### config.mk
export PLATFORM = asap7
export DESIGN_NAME = femto_bus_fabric
export DESIGN_NICKNAME = d
export VERILOG_FILES = /design/src/rtl/femto_bus_pkg.sv /design/src/rtl/femto_bus_decoder.sv /design/src/rtl/femto_bus_fabric.sv
export SDC_FILE = /design/constraint.sdc
export NUM_CORES = 1
export LEC_CHECK = 0
export BUFFER_PORTS_ARGS = -buffer_cell BUFx4_ASAP7_75t_R
export CORE_AREA = 1 1 12.5 12.7
export CORNER = BC
export CTS_BUF_LIST = BUFx8_ASAP7_75t_R
export DETAILED_ROUTE_END_ITERATION = 16
export DIE_AREA = 0 0 13.5 13.7
export PLACE_DENSITY_LB_ADDON = 0.12
export SETUP_SLACK_MARGIN = 30.0
export SLEW_MARGIN = 30
export SYNTH_ARGS = -nofsm -noshare
export SYNTH_HDL_FRONTEND = slang
export SYNTH_SLANG_ARGS = --single-unit
### constraint.sdc
# times in ps, capacitances in fF
create_clock -name clk -period 270 [get_ports clk]
set_input_delay 13.5 -clock clk [delete_from_list [all_inputs] [get_ports clk]]
set_output_delay 13.5 -clock clk [all_outputs]
set_load 1 [all_outputs]
### src/rtl/femto_bus_pkg.sv
// Shared definitions for the FemtoRV32 bus fabric: FSM encoding, error
// read value, status-word bit positions and the default status page.
package femto_bus_pkg;

    typedef enum logic [1:0] {
        ST_IDLE  = 2'd0,
        ST_RWAIT = 2'd1,
        ST_WWAIT = 2'd2
    } bus_state_t;

    localparam logic [31:0] ERR_VALUE           = 32'hDEADBEEF;
    localparam int          STAT_TIMEOUT        = 0;
    localparam int          STAT_OVERLAP        = 1;
    localparam int          STAT_COLLISION      = 2;
    localparam logic [15:0] DEFAULT_STATUS_PAGE = 16'h00FF;

    function automatic int idx_width(input int n);
        return (n > 1) ? $clog2(n) : 1;
    endfunction

endpackage

### src/rtl/femto_bus_decoder.sv
// Combinational page decoder: status page wins, then the lowest-index slave
// whose page matches, otherwise the default slave.
module femto_bus_decoder
    import femto_bus_pkg::*;
#(
    parameter int                      NUM_SLAVES    = 8,
    parameter logic [NUM_SLAVES*16-1:0] SLAVE_PAGES  = {NUM_SLAVES{16'h0000}},
    parameter int                      DEFAULT_SLAVE = 0,
    parameter logic [15:0]             STATUS_PAGE   = DEFAULT_STATUS_PAGE,
    parameter int                      IDX_W         = idx_width(NUM_SLAVES)
) (
    input  logic [15:0]           page_i,
    output logic [NUM_SLAVES-1:0] sel_o,
    output logic [IDX_W-1:0]      idx_o,
    output logic                  int_o
);

    logic [NUM_SLAVES-1:0] match;

    genvar gi;
    generate
        for (gi = 0; gi < NUM_SLAVES; gi++) begin : g_match
            assign match[gi] = (page_i == SLAVE_PAGES[16*gi +: 16]);
        end
    endgenerate

    always_comb begin
        sel_o = '0;
        idx_o = IDX_W'(DEFAULT_SLAVE);
        int_o = (page_i == STATUS_PAGE);
        // Walk downwards so the lowest matching index is the one that sticks.
        for (int i = NUM_SLAVES - 1; i >= 0; i--) begin
            if (match[i]) begin
                idx_o = IDX_W'(i);
            end
        end
        if (!int_o) begin
            sel_o[idx_o] = 1'b1;
        end
    end

endmodule

### src/rtl/femto_bus_fabric.sv
// FemtoRV32 memory-mapped interconnect with busy aggregation and error status.
// Optional bus timeout is enabled by defining FEMTO_BUS_TIMEOUT_EN.
module femto_bus_fabric
    import femto_bus_pkg::*;
#(
    parameter int                       NUM_SLAVES     = 8,
    parameter logic [NUM_SLAVES*16-1:0] SLAVE_PAGES    = {NUM_SLAVES{16'h0000}},
    parameter int                       DEFAULT_SLAVE  = 0,
    parameter logic [15:0]              STATUS_PAGE    = DEFAULT_STATUS_PAGE,
    parameter int                       TIMEOUT_CYCLES = 255
) (
    input  logic                       clk,
    input  logic                       rst,
    input  logic [31:0]                mem_addr,
    input  logic [31:0]                mem_wdata,
    input  logic [3:0]                 mem_wmask,
    input  logic                       mem_rstrb,
    output logic [31:0]                mem_rdata,
    output logic                       mem_rbusy,
    output logic                       mem_wbusy,
    output logic [NUM_SLAVES-1:0]      s_rd,
    output logic [NUM_SLAVES-1:0]      s_wr,
    input  logic [NUM_SLAVES*32-1:0]   s_rdata,
    input  logic [NUM_SLAVES-1:0]      s_rbusy,
    input  logic [NUM_SLAVES-1:0]      s_wbusy,
    output logic                       bus_err
);

    localparam int IDX_W = idx_width(NUM_SLAVES);

    logic [15:0]           page;
    logic [NUM_SLAVES-1:0] dec_sel;
    logic [IDX_W-1:0]      dec_idx;
    logic                  dec_int;
    logic [7:0]            dec_err_idx;

    bus_state_t       state_q, state_d;
    logic [IDX_W-1:0] rd_idx_q, rd_idx_d, wr_idx_q, wr_idx_d;
    logic             rd_int_q, rd_int_d, wr_int_q, wr_int_d;
    logic [15:0]      page_q, page_d;
    logic [2:0]       flags_q, flags_d;
    logic [7:0]       err_idx_q, err_idx_d;
    logic [15:0]      err_page_q, err_page_d;

    logic [31:0] status_word;
    logic [31:0] rdata_arr [NUM_SLAVES];
    logic        sel_rbusy, sel_wbusy, cur_busy, timeout_hit;
    logic        wr_strb, can_accept, rd_acc, wr_acc;
    logic        unused_inputs;

    assign page          = mem_addr[31:16];
    assign unused_inputs = ^{mem_wdata, mem_addr[15:0]};

    femto_bus_decoder #(
        .NUM_SLAVES    (NUM_SLAVES),
        .SLAVE_PAGES   (SLAVE_PAGES),
        .DEFAULT_SLAVE (DEFAULT_SLAVE),
        .STATUS_PAGE   (STATUS_PAGE),
        .IDX_W         (IDX_W)
    ) u_decoder (
        .page_i (page),
        .sel_o  (dec_sel),
        .idx_o  (dec_idx),
        .int_o  (dec_int)
    );

    genvar gi;
    generate
        for (gi = 0; gi < NUM_SLAVES; gi++) begin : g_rdata
            assign rdata_arr[gi] = s_rdata[32*gi +: 32];
        end
    endgenerate

    // Internal (status) transactions never stall the CPU.
    assign sel_rbusy = !rd_int_q && s_rbusy[rd_idx_q];
    assign sel_wbusy = !wr_int_q && s_wbusy[wr_idx_q];
    assign cur_busy  = (state_q == ST_RWAIT) ? sel_rbusy :
                       (state_q == ST_WWAIT) ? sel_wbusy : 1'b0;

`ifdef FEMTO_BUS_TIMEOUT_EN
    logic [7:0] cnt_q;

    assign timeout_hit = cur_busy && (cnt_q == 8'(TIMEOUT_CYCLES));

    always_ff @(posedge clk) begin
        if (rst) begin
            cnt_q <= '0;
        end else if (rd_acc || wr_acc || timeout_hit || state_q == ST_IDLE) begin
            cnt_q <= '0;
        end else if (cur_busy) begin
            cnt_q <= cnt_q + 8'd1;
        end
    end
`else
    logic unused_timeout;

    assign timeout_hit    = 1'b0;
    assign unused_timeout = ^TIMEOUT_CYCLES;
`endif

    assign wr_strb     = |mem_wmask;
    assign can_accept  = !cur_busy;
    assign rd_acc      = can_accept && mem_rstrb;
    assign wr_acc      = can_accept && wr_strb && !mem_rstrb;
    assign dec_err_idx = dec_int ? 8'hFF : 8'(dec_idx);

    assign s_rd = (!rst && rd_acc && !dec_int) ? dec_sel : '0;
    assign s_wr = (!rst && wr_acc && !dec_int) ? dec_sel : '0;

    assign mem_rbusy   = !rst && (state_q == ST_RWAIT) && sel_rbusy && !timeout_hit;
    assign mem_wbusy   = !rst && (state_q == ST_WWAIT) && sel_wbusy && !timeout_hit;
    assign status_word = {err_page_q, err_idx_q, 5'b0, flags_q};
    assign bus_err     = |flags_q;

    always_comb begin
        if (timeout_hit && state_q == ST_RWAIT) begin
            mem_rdata = ERR_VALUE;
        end else if (rd_int_q) begin
            mem_rdata = status_word;
        end else begin
            mem_rdata = rdata_arr[rd_idx_q];
        end
    end

    always_comb begin
        state_d    = state_q;
        rd_idx_d   = rd_idx_q;
        rd_int_d   = rd_int_q;
        wr_idx_d   = wr_idx_q;
        wr_int_d   = wr_int_q;
        page_d     = page_q;
        flags_d    = flags_q;
        err_idx_d  = err_idx_q;
        err_page_d = err_page_q;

        if (rd_acc) begin
            state_d  = ST_RWAIT;
            rd_idx_d = dec_idx;
            rd_int_d = dec_int;
            page_d   = page;
        end else if (wr_acc) begin
            state_d  = ST_WWAIT;
            wr_idx_d = dec_idx;
            wr_int_d = dec_int;
            page_d   = page;
        end else if (state_q != ST_IDLE && (!cur_busy || timeout_hit)) begin
            state_d = ST_IDLE;
        end

        if (wr_acc && dec_int) begin
            flags_d    = '0;
            err_idx_d  = '0;
            err_page_d = '0;
        end else begin
            if (mem_rstrb && wr_strb) begin
                flags_d[STAT_COLLISION] = 1'b1;
                err_idx_d               = dec_err_idx;
                err_page_d              = page;
            end
            if ((mem_rstrb || wr_strb) && !can_accept) begin
                flags_d[STAT_OVERLAP] = 1'b1;
                err_idx_d             = dec_err_idx;
                err_page_d            = page;
            end
            // A timeout outranks a rejected strobe in the same cycle.
            if (timeout_hit) begin
                flags_d[STAT_TIMEOUT] = 1'b1;
                err_idx_d             = 8'((state_q == ST_RWAIT) ? rd_idx_q : wr_idx_q);
                err_page_d            = page_q;
            end
        end
    end

    always_ff @(posedge clk) begin
        if (rst) begin
            state_q    <= ST_IDLE;
            rd_idx_q   <= IDX_W'(DEFAULT_SLAVE);
            wr_idx_q   <= IDX_W'(DEFAULT_SLAVE);
            rd_int_q   <= 1'b0;
            wr_int_q   <= 1'b0;
            page_q     <= '0;
            flags_q    <= '0;
            err_idx_q  <= '0;
            err_page_q <= '0;
        end else begin
            state_q    <= state_d;
            rd_idx_q   <= rd_idx_d;
            wr_idx_q   <= wr_idx_d;
            rd_int_q   <= rd_int_d;
            wr_int_q   <= wr_int_d;
            page_q     <= page_d;
            flags_q    <= flags_d;
            err_idx_q  <= err_idx_d;
            err_page_q <= err_page_d;
        end
    end

endmodule

-- Yosys cells after proc, flatten, opt, wreduce, memory -nomap -nowiden
Index checks and enable logic that the tools add are counted.
- output and inout bits: 51
- input port bits: 343
- register bits after elaboration: 30
- reduce and logical (&&, ||, !) cells: 33
- equality and inequality tests: 3
- mux-type cells: 14
- bitwise logic cells: 1
- operators by type and width (kind ; count):
    8-bit 2-to-1 mux ; 5
    16-bit 2-to-1 mux ; 2
    32-bit 2-to-1 mux ; 1
    1-bit logical AND ; 17
    16-bit by 8-bit equality test with 1-bit output, second input constant ; 1
    1-bit zero test ; 6
    2-bit nonzero test ; 3
    2-bit OR reduction ; 3
    1-bit 2-to-1 mux ; 4
    2-bit 2-to-1 mux ; 2
    4-bit OR reduction ; 1
    3-bit nonzero test ; 1
    2-bit by 1-bit equality test with 1-bit output, second input constant ; 1
    2-bit equality test, second input constant ; 1
    2-bit AND reduction ; 1
    1-bit logical OR ; 1
    1-bit inverter ; 1

-- Depth between registers and ports, before layout
Gate-level depths: netlist of the first run.
- depth in word-level cells: 10
- depth in mapped cells: 7

-- Hierarchy
From an unflattened synthesis of the first run, not the netlist that was laid out.
- cells, all modules: 789
- area, all modules: 74.023 sq um
- by module, submodules not included (module ; instances ; seq. area each (sq um) ; cells each ; area an instance (sq um)):
    femto_bus_fabric ; 1 ; 9.331 ; 768 ; 72.273
    femto_bus_decoder ; 1 ; 0.000 ; 21 ; 1.750

-- Worst setup path before layout of the first run
No wires, ideal clock.
- kind: register to register
- start point: register rd_int_q
- end point: register err_page_q[12]
- path slack: 76.5 ps
- arrival: 183.4 ps
- buffers on the path: 2
- stages on the path, launching flop included: 8
- period minus slack after synthesis: 193.5 ps
- library setup time: 10.1 ps
- cells stage by stage: DFFHQNx1 BUFx6f INVx3 OR4x1 AO21x1 AND2x2 BUFx3 OA211x2
- longest elaborated chain between the ends: 8
- elaborated cells on any way between the ends: 11
- classes of those cells: 2 x mux; 9 x reduce/logical
- RTL lines (element ; RTL line ; text):
    from (decl) ; femto_bus_fabric.sv:39 ; logic rd_int_q, rd_int_d, wr_int_q, wr_int_d;
    from (signal assigned) ; femto_bus_fabric.sv:189 ; rd_int_q <= rd_int_d;
    1-bit zero test * ; femto_bus_fabric.sv:75 ; assign sel_rbusy = !rd_int_q && s_rbusy[rd_idx_q];
    1-bit logical AND * ; femto_bus_fabric.sv:75 ;
    1-bit 2-to-1 mux * ; femto_bus_fabric.sv:77 ; assign cur_busy = (state_q == ST_RWAIT) ? sel_rbusy :
    1-bit zero test ; femto_bus_fabric.sv:102 ; assign can_accept = !cur_busy;
    1-bit logical AND (2 in a row) ; femto_bus_fabric.sv:104 ; assign wr_acc = can_accept && wr_strb && !mem_rstrb;
    1-bit logical AND ; femto_bus_fabric.sv:150 ; if (wr_acc && dec_int) begin
    2-bit OR reduction (no source line) ; - ;
    to (signal assigned) ; femto_bus_fabric.sv:194 ; err_page_q <= err_page_d;
    to (decl) ; femto_bus_fabric.sv:43 ; logic [15:0] err_page_q, err_page_d;
Mark *: on every way between the ends. The rest lies on a longest branch, timed or not.
A chain may end at the register's enable or synchronous reset.

-- Final worst setup path of the first run
- start point: register rd_int_q
- end point: output port mem_rdata[14]
- longest elaborated chain between the ends: 1
- RTL lines (element ; RTL line ; text):
    32-bit 2-to-1 mux ; femto_bus_fabric.sv:118 ; end else if (rd_int_q) begin
    to (decl) ; femto_bus_fabric.sv:18 ; output logic [31:0] mem_rdata,
Every way passes these cells.

==> results of run 1 <==
[synthesized netlist by cell type (all sizes together)]
master / number
OR2: 1
AND4: 2
OA31: 1
NAND2: 3
OA211: 16
NOR2: 2
TIELO: 1
AOI211: 1
OR4: 8
INV: 33
BUF: 23
OA21: 4
DFFHQN: 23
AND2: 31
AND3: 4
AO21: 28
OAI21: 1
AO31: 1
AOI21: 4
OR3: 18
[area by class of cell]
class,count,area [sq um]
clock buffers,3,0.525
repair buffers,96,9.74
clock inverters,1,0.0583
multi-input cells,125,12.2
flip-flops and latches,23,6.71
well taps,86,2.51
tie cells,14,0.612
inverters,33,1.47
fillers,653,99.1
[worst min-delay path by stage]
stage | startpoint | end | slack [ps] | cells past startpoint
after floorplan | rst | state_q[0]$_SDFFE_PP0P_ | 8 | 1
after global routing | rst | wr_int_q$_SDFFE_PP0P_ | 1 | 3
after detailed placement | rst | state_q[0]$_SDFFE_PP0P_ | 28 | 2
after global placement | rst | state_q[0]$_SDFFE_PP0P_ | 28 | 2
after CTS | rst | state_q[0]$_SDFFE_PP0P_ | 1 | 3
final | rst | state_q[0]$_SDFFE_PP0P_ | 0.8 | 3
[per-layer routing]
metal | part of all wire, % | vias up | wire (um)
M7 | 0 | - | 0
M6 | 0 | 0 | 0
M5 | 7.8 | 0 | 56
M4 | 9.1 | 68 | 65
M3 | 45 | 142 | 324
M2 | 38 | 993 | 272
M1 | - | 840 | -
[metrics by stage]
step | std cells | area, sq um | utilization, % | setup WS, ps
CTS | 381 | 33.8 | 25.4 | 39.0
detailed placement | 376 | 33.1 | 24.9 | 60.9
floorplan | 218 | 22.8 | - | 76.5
global route | 381 | 33.8 | 25.4 | 30.6
global placement | 376 | 33.1 | 24.9 | 61.3
finish | 381 | 33.8 | 25.4 | 43.2
[power by group through the flow]
stage	registers [uW]	clock network [uW]	logic [uW]
detailed placement	150	0	153
global route	147	104	160
floorplan	149	0	89.5
finish	146	98.2	151
global placement	150	0	153
CTS	146	101	153
[worst min-delay path, cell delays in order]
cell and delay, ps:
BUFx2 10, BUFx4 18, AOI21x1 6
[logic make-up after synthesis]
family,Yosys count,share of synthesized area [%]
compound gates,56,26.7
buf+inv,56,14.9
flops,23,30.2
other cells,1,0.197
simple gates,69,28.1
[sequential cells by signal (all words and copies together) (netlist names)]
signal / count
err_page_q: 16
flags_q: 2
state_q: 2
err_idx_q: 1
rd_int_q: 1
wr_int_q: 1
==> impl_metrics.tcl, run 1 <==
set metrics [dict create \
    maxSlewViolCount 0 \
    drt_iter0_drc 18 \
    outcome "finished clean" \
    routed_via_density 5.36 \
    io_pins 394 \
    pwr-share-clk_pct 24.8 \
    die-area_sq_um 185 \
    seq_area_frac_synth_pct 30.2 \
    synth.distinct_cells 25 \
    finalWeightedCongestion 0.544 \
    startpoint "rd_int_q$_SDFFE_PP0P_" \
    path_delay_family "flip-flops" \
    critical_path.endpoint_type "output pin" \
    final_antenna_net_count 0 \
    vias 2043 \
    coreArea_sq_um 133 \
    top_usage_layer "M2" \
    synth.avg_cell_area_sq_um 0.108 \
    clkSinkCount 23 \
    slew_headroom_pct 79.7 \
    start_util_pct 16.7 \
    combPwrFrac_pct 38.2 \
    seqPwrFrac_pct 37.0 \
    root_buffer "BUFx8" \
    drive_above_1_share_pct 53.2 \
    rsz0062_at_grt "no" \
    p_total_uw 396 \
    post_cts_resized 0 \
    fin_tns_setup_ps 0 \
    yosys.area.top_type "DFFHQNx1" \
    final_common_cell "BUFx4" \
    r2r_start "rd_int_q$_SDFFE_PP0P_" \
    postCtsSetupBuffers 0 \
    synthTopCellsByArea "DFFHQNx1, AND2x2, AO21x1, OA211x2, OR3x1" \
    clk_pin_slew_ps 14 \
    clk_path_buf_depth 2 \
    irDropWorstVdd_mv 2.30 \
    worst_path_largest_cell_delay_ps 57 \
    max_freq_ghz 4.41 \
    grt_use_m4_pct 2.46 \
    hold-worst-slack_ps 0.808 \
    final-setup-viol-count 0 \
    hold_violations 0 \
    crit_required_ps 257 \
    ys_ff_latch 23 \
    grt_pass1_wl_um 1110 \
    grtUsagem2_pct 9.70 \
    crit_arrival_ps 213 \
    skew_ps 1.57 \
    hp-class "input port to flop" \
    crit-reg2reg-capture "err_page_q[8]$_SDFFE_PP0P_" \
    routed_wl_um 718 \
    crit_buf_inv 2 \
    grt_max_degree 32 \
    path_max_fanout 31 \
    reg2reg_depth 4 \
    detailed_place_hpwl_um 562 \
    first_pass_iters 3 \
    worst-r2r-setup-slack_ps 74 \
    worst_setup_path_start_kind "flop" \
    layout_common_cells "BUFx4, INVx1, AND2x2, AO21x1, DFFHQNx1" \
    p_leak_uw 0.0215 \
    die_h_um 13.7 \
    power.density_nw_per_um2 11700 \
    cp-endpoint "mem_rdata[14]" \
    cts_tree "built" \
    fin_crit_sh_pct 84.0 \
    power.net_switching_uw 107 \
    htree_levels 1 \
    remaining_drc_errors 0 \
    cp_cell_sequence "BUFx3, NOR2x1, AO21x1, BUFx4" \
    nets 639 \
    synthDominantCellAreaShare_pct 30.2 \
    syn2layout_area_growth_pct 52.0 \
    path_depth 4 \
    netlist_instances 205 \
    yosysWarnings 1 \
    critical_path_class "flop to output pin" \
    m3_usage_pct 9.25 \
    wl_per_cell_um 1.88 \
    synth.cell_area_sq_um 22.2 \
    die_w_um 13.5 \
    internal_power_uw 289 \
    std_cell_rows 43 \
    io_buffer_count 93 \
    insertion_delay_ps 35 \
    grt.total_usage_pct 4.81 \
    p_sw_share_pct 26.9 \
    antennaDiodeCount 0 \
    period_needed_ps 227 \
    overflow 0 \
    first_global_vias 2100 \
    tightest_slew_ps 64.8 \
    drv_cap 0 \
    cts_inserted_buffers 3 \
    cts_hold_buffers 1 \
    slowest_stage "DFFHQNx1" \
]
No activity file was read; power rests on OpenSTA's default activity.
==> inputs of run 2 (changes only) <==
Clock period 270 ps to 220 ps, I/O delays scaled along.
==> impl_metrics.tcl, run 2 (same netlist as run 1, synthesis figures left out) <==
set metrics [dict create \
    drive_above_1_share_pct 55.4 \
    htree_levels 1 \
    top_register "err_page_q" \
    worst_setup_path_start_kind "flop" \
    die-area_sq_um 185 \
    overflow 0 \
    nets 647 \
    drt_iter0_drc 12 \
    final_antenna_net_count 0 \
    power.net_switching_uw 131 \
    cts_inserted_buffers 3 \
    cts_tree "built" \
    rsz0062_at_grt "no" \
    tightest_slew_ps 51.1 \
    die_w_um 13.5 \
    vias 2184 \
    maxSlewViolCount 0 \
    io_pins 394 \
    fin_tns_setup_ps 0 \
    start_util_pct 16.7 \
    p_sw_share_pct 26.7 \
    grt.total_usage_pct 5.04 \
    holdPathStages 2 \
    hp-class "input port to flop" \
    wl_per_cell_um 2.03 \
    clkSinkCount 23 \
    power.density_nw_per_um2 14100 \
    routed_wl_um 791 \
    path_max_fanout 4 \
    design_area_sq_um 34.8 \
    layout_common_cells "BUFx4, INVx1, AND2x2, AO21x1, DFFHQNx1" \
    final-setup-viol-count 0 \
    wl_m2_um 333 \
    combPwrFrac_pct 39.6 \
    clk_path_buf_depth 2 \
    pwr-share-clk_pct 23.7 \
    insertion_delay_ps 35 \
    routed_via_density 5.61 \
    wl_m3_um 313 \
    drv_cap 0 \
    skew_ps 1.81 \
    first_global_vias 2137 \
    io_buffer_count 93 \
    fillCellCount 670 \
    hold_violations 0 \
    critical_path_class "flop to output pin" \
    finalWeightedCongestion 0.515 \
    grt_pass1_wl_um 1140 \
    reg2reg_depth 5 \
    m4_length_um 89 \
    period_needed_ps 186 \
    placed_area_sq_um 33.5 \
    die_h_um 13.7 \
    crit_arrival_ps 175 \
    fin_crit_sh_pct 84.4 \
    root_buffer "BUFx8" \
    p_leak_uw 0.0228 \
    antennaDiodeCount 0 \
    slew_headroom_pct 84.0 \
    clk_pin_slew_ps 14 \
    std_cell_rows 43 \
    remaining_drc_errors 0 \
    detailed_place_hpwl_um 624 \
    irDropWorstVdd_mv 3.21 \
    largest_reg_flops 16 \
    first_pass_iters 2 \
    reg_top3 "err_page_q: 16 flops, flags_q: 2 flops, state_q: 2 flops" \
    grt_max_degree 22 \
    syn2layout_area_growth_pct 56.5 \
    crit_required_ps 209 \
    critical_path.endpoint_type "output pin" \
    seqPwrFrac_pct 36.7 \
    final_common_cell "BUFx4" \
    coreArea_sq_um 133 \
    internal_power_uw 359 \
    outcome "finished clean" \
    max_freq_ghz 5.39 \
]
run 2: cell count changes in the layout (fill, tap and decap cells not counted), sizes merged:
cell  delta
OA21     +1
BUF      +7
run 2: what timing repair did:
item / in CTS / in global routing
resized for setup: 5 / 2
gates cloned: 0 / 1
hold buffers: 3 / 0
setup buffers: 1 / 1
endpoints found under the setup margin: 14 / 25
hold endpoints to repair: 3 / 0
pin swaps: 2 / 3
run 2: worst max-delay path: stages, from the launching register on:
cell and delay (ps):
DFFHQNx1 40, INVx1 11, OR4x1 36, AND2x4 21, AND3x1 13, BUFx4 18
run 2: area by class of cell:
class	count	area [sq um]	area share, %
Timing Repair Buffer	103	10.4	30.0
Sequential cell	23	6.72	19.3
Tie cell	14	0.612	1.76
Multi-Input combinational cell	126	12.5	35.9
Tap cell	86	2.51	7.21
Clock inverter	1	0.0437	0.126
Inverter	33	1.47	4.23
Clock buffer	3	0.525	1.51
run 2: per-layer routing:
layer	vias to the layer above	share of wire, %	track usage, %
M7	-	0	0
M6	0	0	0
M5	0	6.8	2.43
M4	67	11	2.70
M3	164	40	8.32
M2	1095	42	11.6
M1	858	-	-
run 2: power groups by stage:
stage	Sequential (uW)	Combinational, uW	Clock [uW]
after detailed placement	184	191	0
after CTS	180	194	120
after global placement	184	191	0
final	180	194	116
after global routing	180	204	123
after floorplan	183	112	0
run 2: metrics by stage:
stage	power [uW]	worst slack, ps	hold slack (ps)	util (%)	instances
2_1_floorplan	295	30.1	5.73	-	218
3_3_place_gp	376	23.4	26.1	25.2	379
3_5_place_dp	375	24.1	26.0	25.2	379
4_1_cts	494	30.3	1.11	26.0	387
5_1_grt	507	31.0	1.03	26.2	389
6_report	490	34.4	1.87	26.2	389
run 2: worst paths after layout:
path / startpoint / to / slack [ps]
hold / removal: mem_addr[25] / err_page_q[9]$_SDFFE_PP0P_ / 2
setup reg to reg: state_q[1]$_SDFFE_PP0P_ / err_page_q[4]$_SDFFE_PP0P_ / 36
hold reg to reg: flags_q[2]$_SDFFE_PP0P_ / flags_q[2]$_SDFFE_PP0P_ / 51
setup / recovery: wr_int_q$_SDFFE_PP0P_ / s_wr[0] / 34
==> inputs of run 3 (changes only) <==
Clock period 220 ps to 160 ps, I/O delays scaled along.
==> impl_metrics.tcl, run 3 (same netlist as run 1, synthesis figures left out) <==
set metrics [dict create \
    std_cell_rows 43 \
    die_h_um 13.7 \
    setup_ws_ps -29.4 \
    cts_inserted_buffers 3 \
    root_buffer "BUFx8" \
    power.net_switching_uw 198 \
    grt_pass1_wl_um 1220 \
    final-setup-viol-count 56 \
    maxSlewViolCount 0 \
    cp-endpoint "s_rd[0]" \
    io_pins 394 \
    fin_cells 430 \
    clk_pin_slew_ps 14 \
    insertion_delay_ps 35 \
    m4_length_um 76 \
    combPwrFrac_pct 43.7 \
    worst_path_largest_cell_delay_ps 42 \
    first_global_vias 2325 \
    seqPwrFrac_pct 33.6 \
    reg2reg_depth 9 \
    r2r_start "rd_int_q$_SDFFE_PP0P_" \
    slew_headroom_pct 83.7 \
    drt_iter0_drc 43 \
    irDropWorstVdd_mv 5.76 \
    coreArea_sq_um 133 \
    p_leak_uw 0.0291 \
    syn2layout_area_growth_pct 79.3 \
    p_sw_share_pct 27.1 \
    fin_crit_sh_pct 118 \
    crit-reg2reg-capture "err_idx_q[6]$_SDFFE_PP0P_" \
    clk_path_buf_depth 2 \
    overflow 0 \
    hold_violations 0 \
    grt_max_degree 36 \
    period_needed_ps 189 \
    pwr-share-clk_pct 22.7 \
    power.density_nw_per_um2 18400 \
    crit_required_ps 152 \
    cp_cell_sequence "BUFx6f, INVx5, OR4x1, BUFx3, AND2x4, AND3x1, BUFx4f" \
    startpoint "rd_int_q$_SDFFE_PP0P_" \
    largest_reg_flops 16 \
    path_max_fanout 4 \
    outcome "finished, violations left" \
    critical_path.endpoint_type "output pin" \
    hp-class "input port to flop" \
    rsz0062_at_grt "yes" \
    die_w_um 13.5 \
    highest_layer "M5" \
    clkSinkCount 23 \
    first_pass_iters 2 \
    io_buffer_count 93 \
    top_register "err_page_q" \
    layout_common_cells "BUFx4, INVx1, AO21x1, DFFHQNx1, BUFx3" \
    wl_per_cell_um 1.91 \
    final_antenna_net_count 0 \
    detailed_place_hpwl_um 593 \
    nets 688 \
    htree_levels 1 \
    die-area_sq_um 185 \
    drive_above_1_share_pct 61.0 \
    internal_power_uw 534 \
    skew_ps 1.54 \
    hold-worst-slack_ps 5.15 \
    max_freq_ghz 5.28 \
    routed_via_density 5.57 \
    drv_cap 0 \
    place_inst 390 \
    crit_arrival_ps 181 \
    vias 2394 \
    wl_m3_um 376 \
    critical_path_class "flop to output pin" \
    routed_wl_um 823 \
    worst_setup_path_start_kind "flop" \
    antennaDiodeCount 0 \
    finalWeightedCongestion 0.524 \
    remaining_drc_errors 0 \
    final_common_cell "BUFx4" \
    cts_tree "built" \
    wl_m2_um 319 \
    tightest_slew_ps 52.1 \
    reg_top3 "err_page_q: 16 flops, flags_q: 2 flops, state_q: 2 flops" \
    failed_checks "setup timing" \
    start_util_pct 16.7 \
    worst-r2r-setup-slack_ps -25 \
    slowest_stage "DFFHQNx1" \
    grt.total_usage_pct 5.30 \
]
run 3: cell count changes in the layout (fill, tap and decap cells not counted), sizes merged:
cell	change
AND2	+1
OA21	+1
BUF	+39
run 3: repair_timing:
item	in CTS	in global routing
setup endpoints to repair	58	59
endpoints found under the hold margin	18	0
setup buffers	4	9
pin swaps	15	10
hold buffers	17	0
gates cloned	3	3
gates resized for setup	16	20
run 3: layout make-up:
type	instances	area [sq um]
clock buffer	3	0.525
clock inverter	1	0.0583
fill	695	93.0
inverter	33	1.50
multi-input combinational	128	13.4
sequential	23	6.71
tap	86	2.51
tie	14	0.612
timing repair buffer	142	14.5
run 3: power by group through the flow:
| stage | Clock, uW | Combinational (uW) | Sequential, uW |
|---|---|---|---|
| finish | 166 | 319 | 246 |
| CTS | 169 | 295 | 246 |
| global placement | 0 | 272 | 253 |
| floorplan | 0 | 155 | 252 |
| detailed placement | 0 | 272 | 252 |
| global route | 175 | 334 | 247 |
run 3: worst min path at each step:
stage / start / end / slack [ps] / cells after the start
5_1_grt: mem_rstrb / rd_int_q$_SDFFE_PP0P_ / 7 / 3
3_5_place_dp: rst / state_q[0]$_SDFFE_PP0P_ / 23 / 2
3_3_place_gp: rst / state_q[0]$_SDFFE_PP0P_ / 23 / 2
2_1_floorplan: rst / state_q[0]$_SDFFE_PP0P_ / 3 / 1
4_1_cts: mem_rstrb / rd_int_q$_SDFFE_PP0P_ / 3 / 3
6_report: mem_rstrb / rd_int_q$_SDFFE_PP0P_ / 5 / 3
run 3: per-layer routing:
layer,GRT usage [%],vias up
M1,-,943
M2,11.1,1216
M3,10.4,164
M4,2.35,71
M5,2.03,0
M6,0,0
M7,0,-
run 3: through the flow:
step | power (uW) | TNS, ps | setup slack (ps) | util, % | area [sq um]
5_1_grt | 755 | -1367 | -33.5 | 30.0 | 39.9
3_3_place_gp | 525 | -578 | -22.4 | 26.1 | 34.7
3_5_place_dp | 524 | -624 | -23.6 | 26.1 | 34.7
4_1_cts | 710 | -880 | -27.3 | 28.4 | 37.7
6_report | 732 | -1085 | -29.4 | 30.0 | 39.9
2_1_floorplan | 407 | -396 | -27.8 | - | 23.1
run 3: worst max-delay path, delay by kind of cell, from the launching register on:
kind                   cells  cell delay (ps)
buffers and inverters      4               50
AND/OR/NAND/NOR            3               53
flip-flops                 1               42
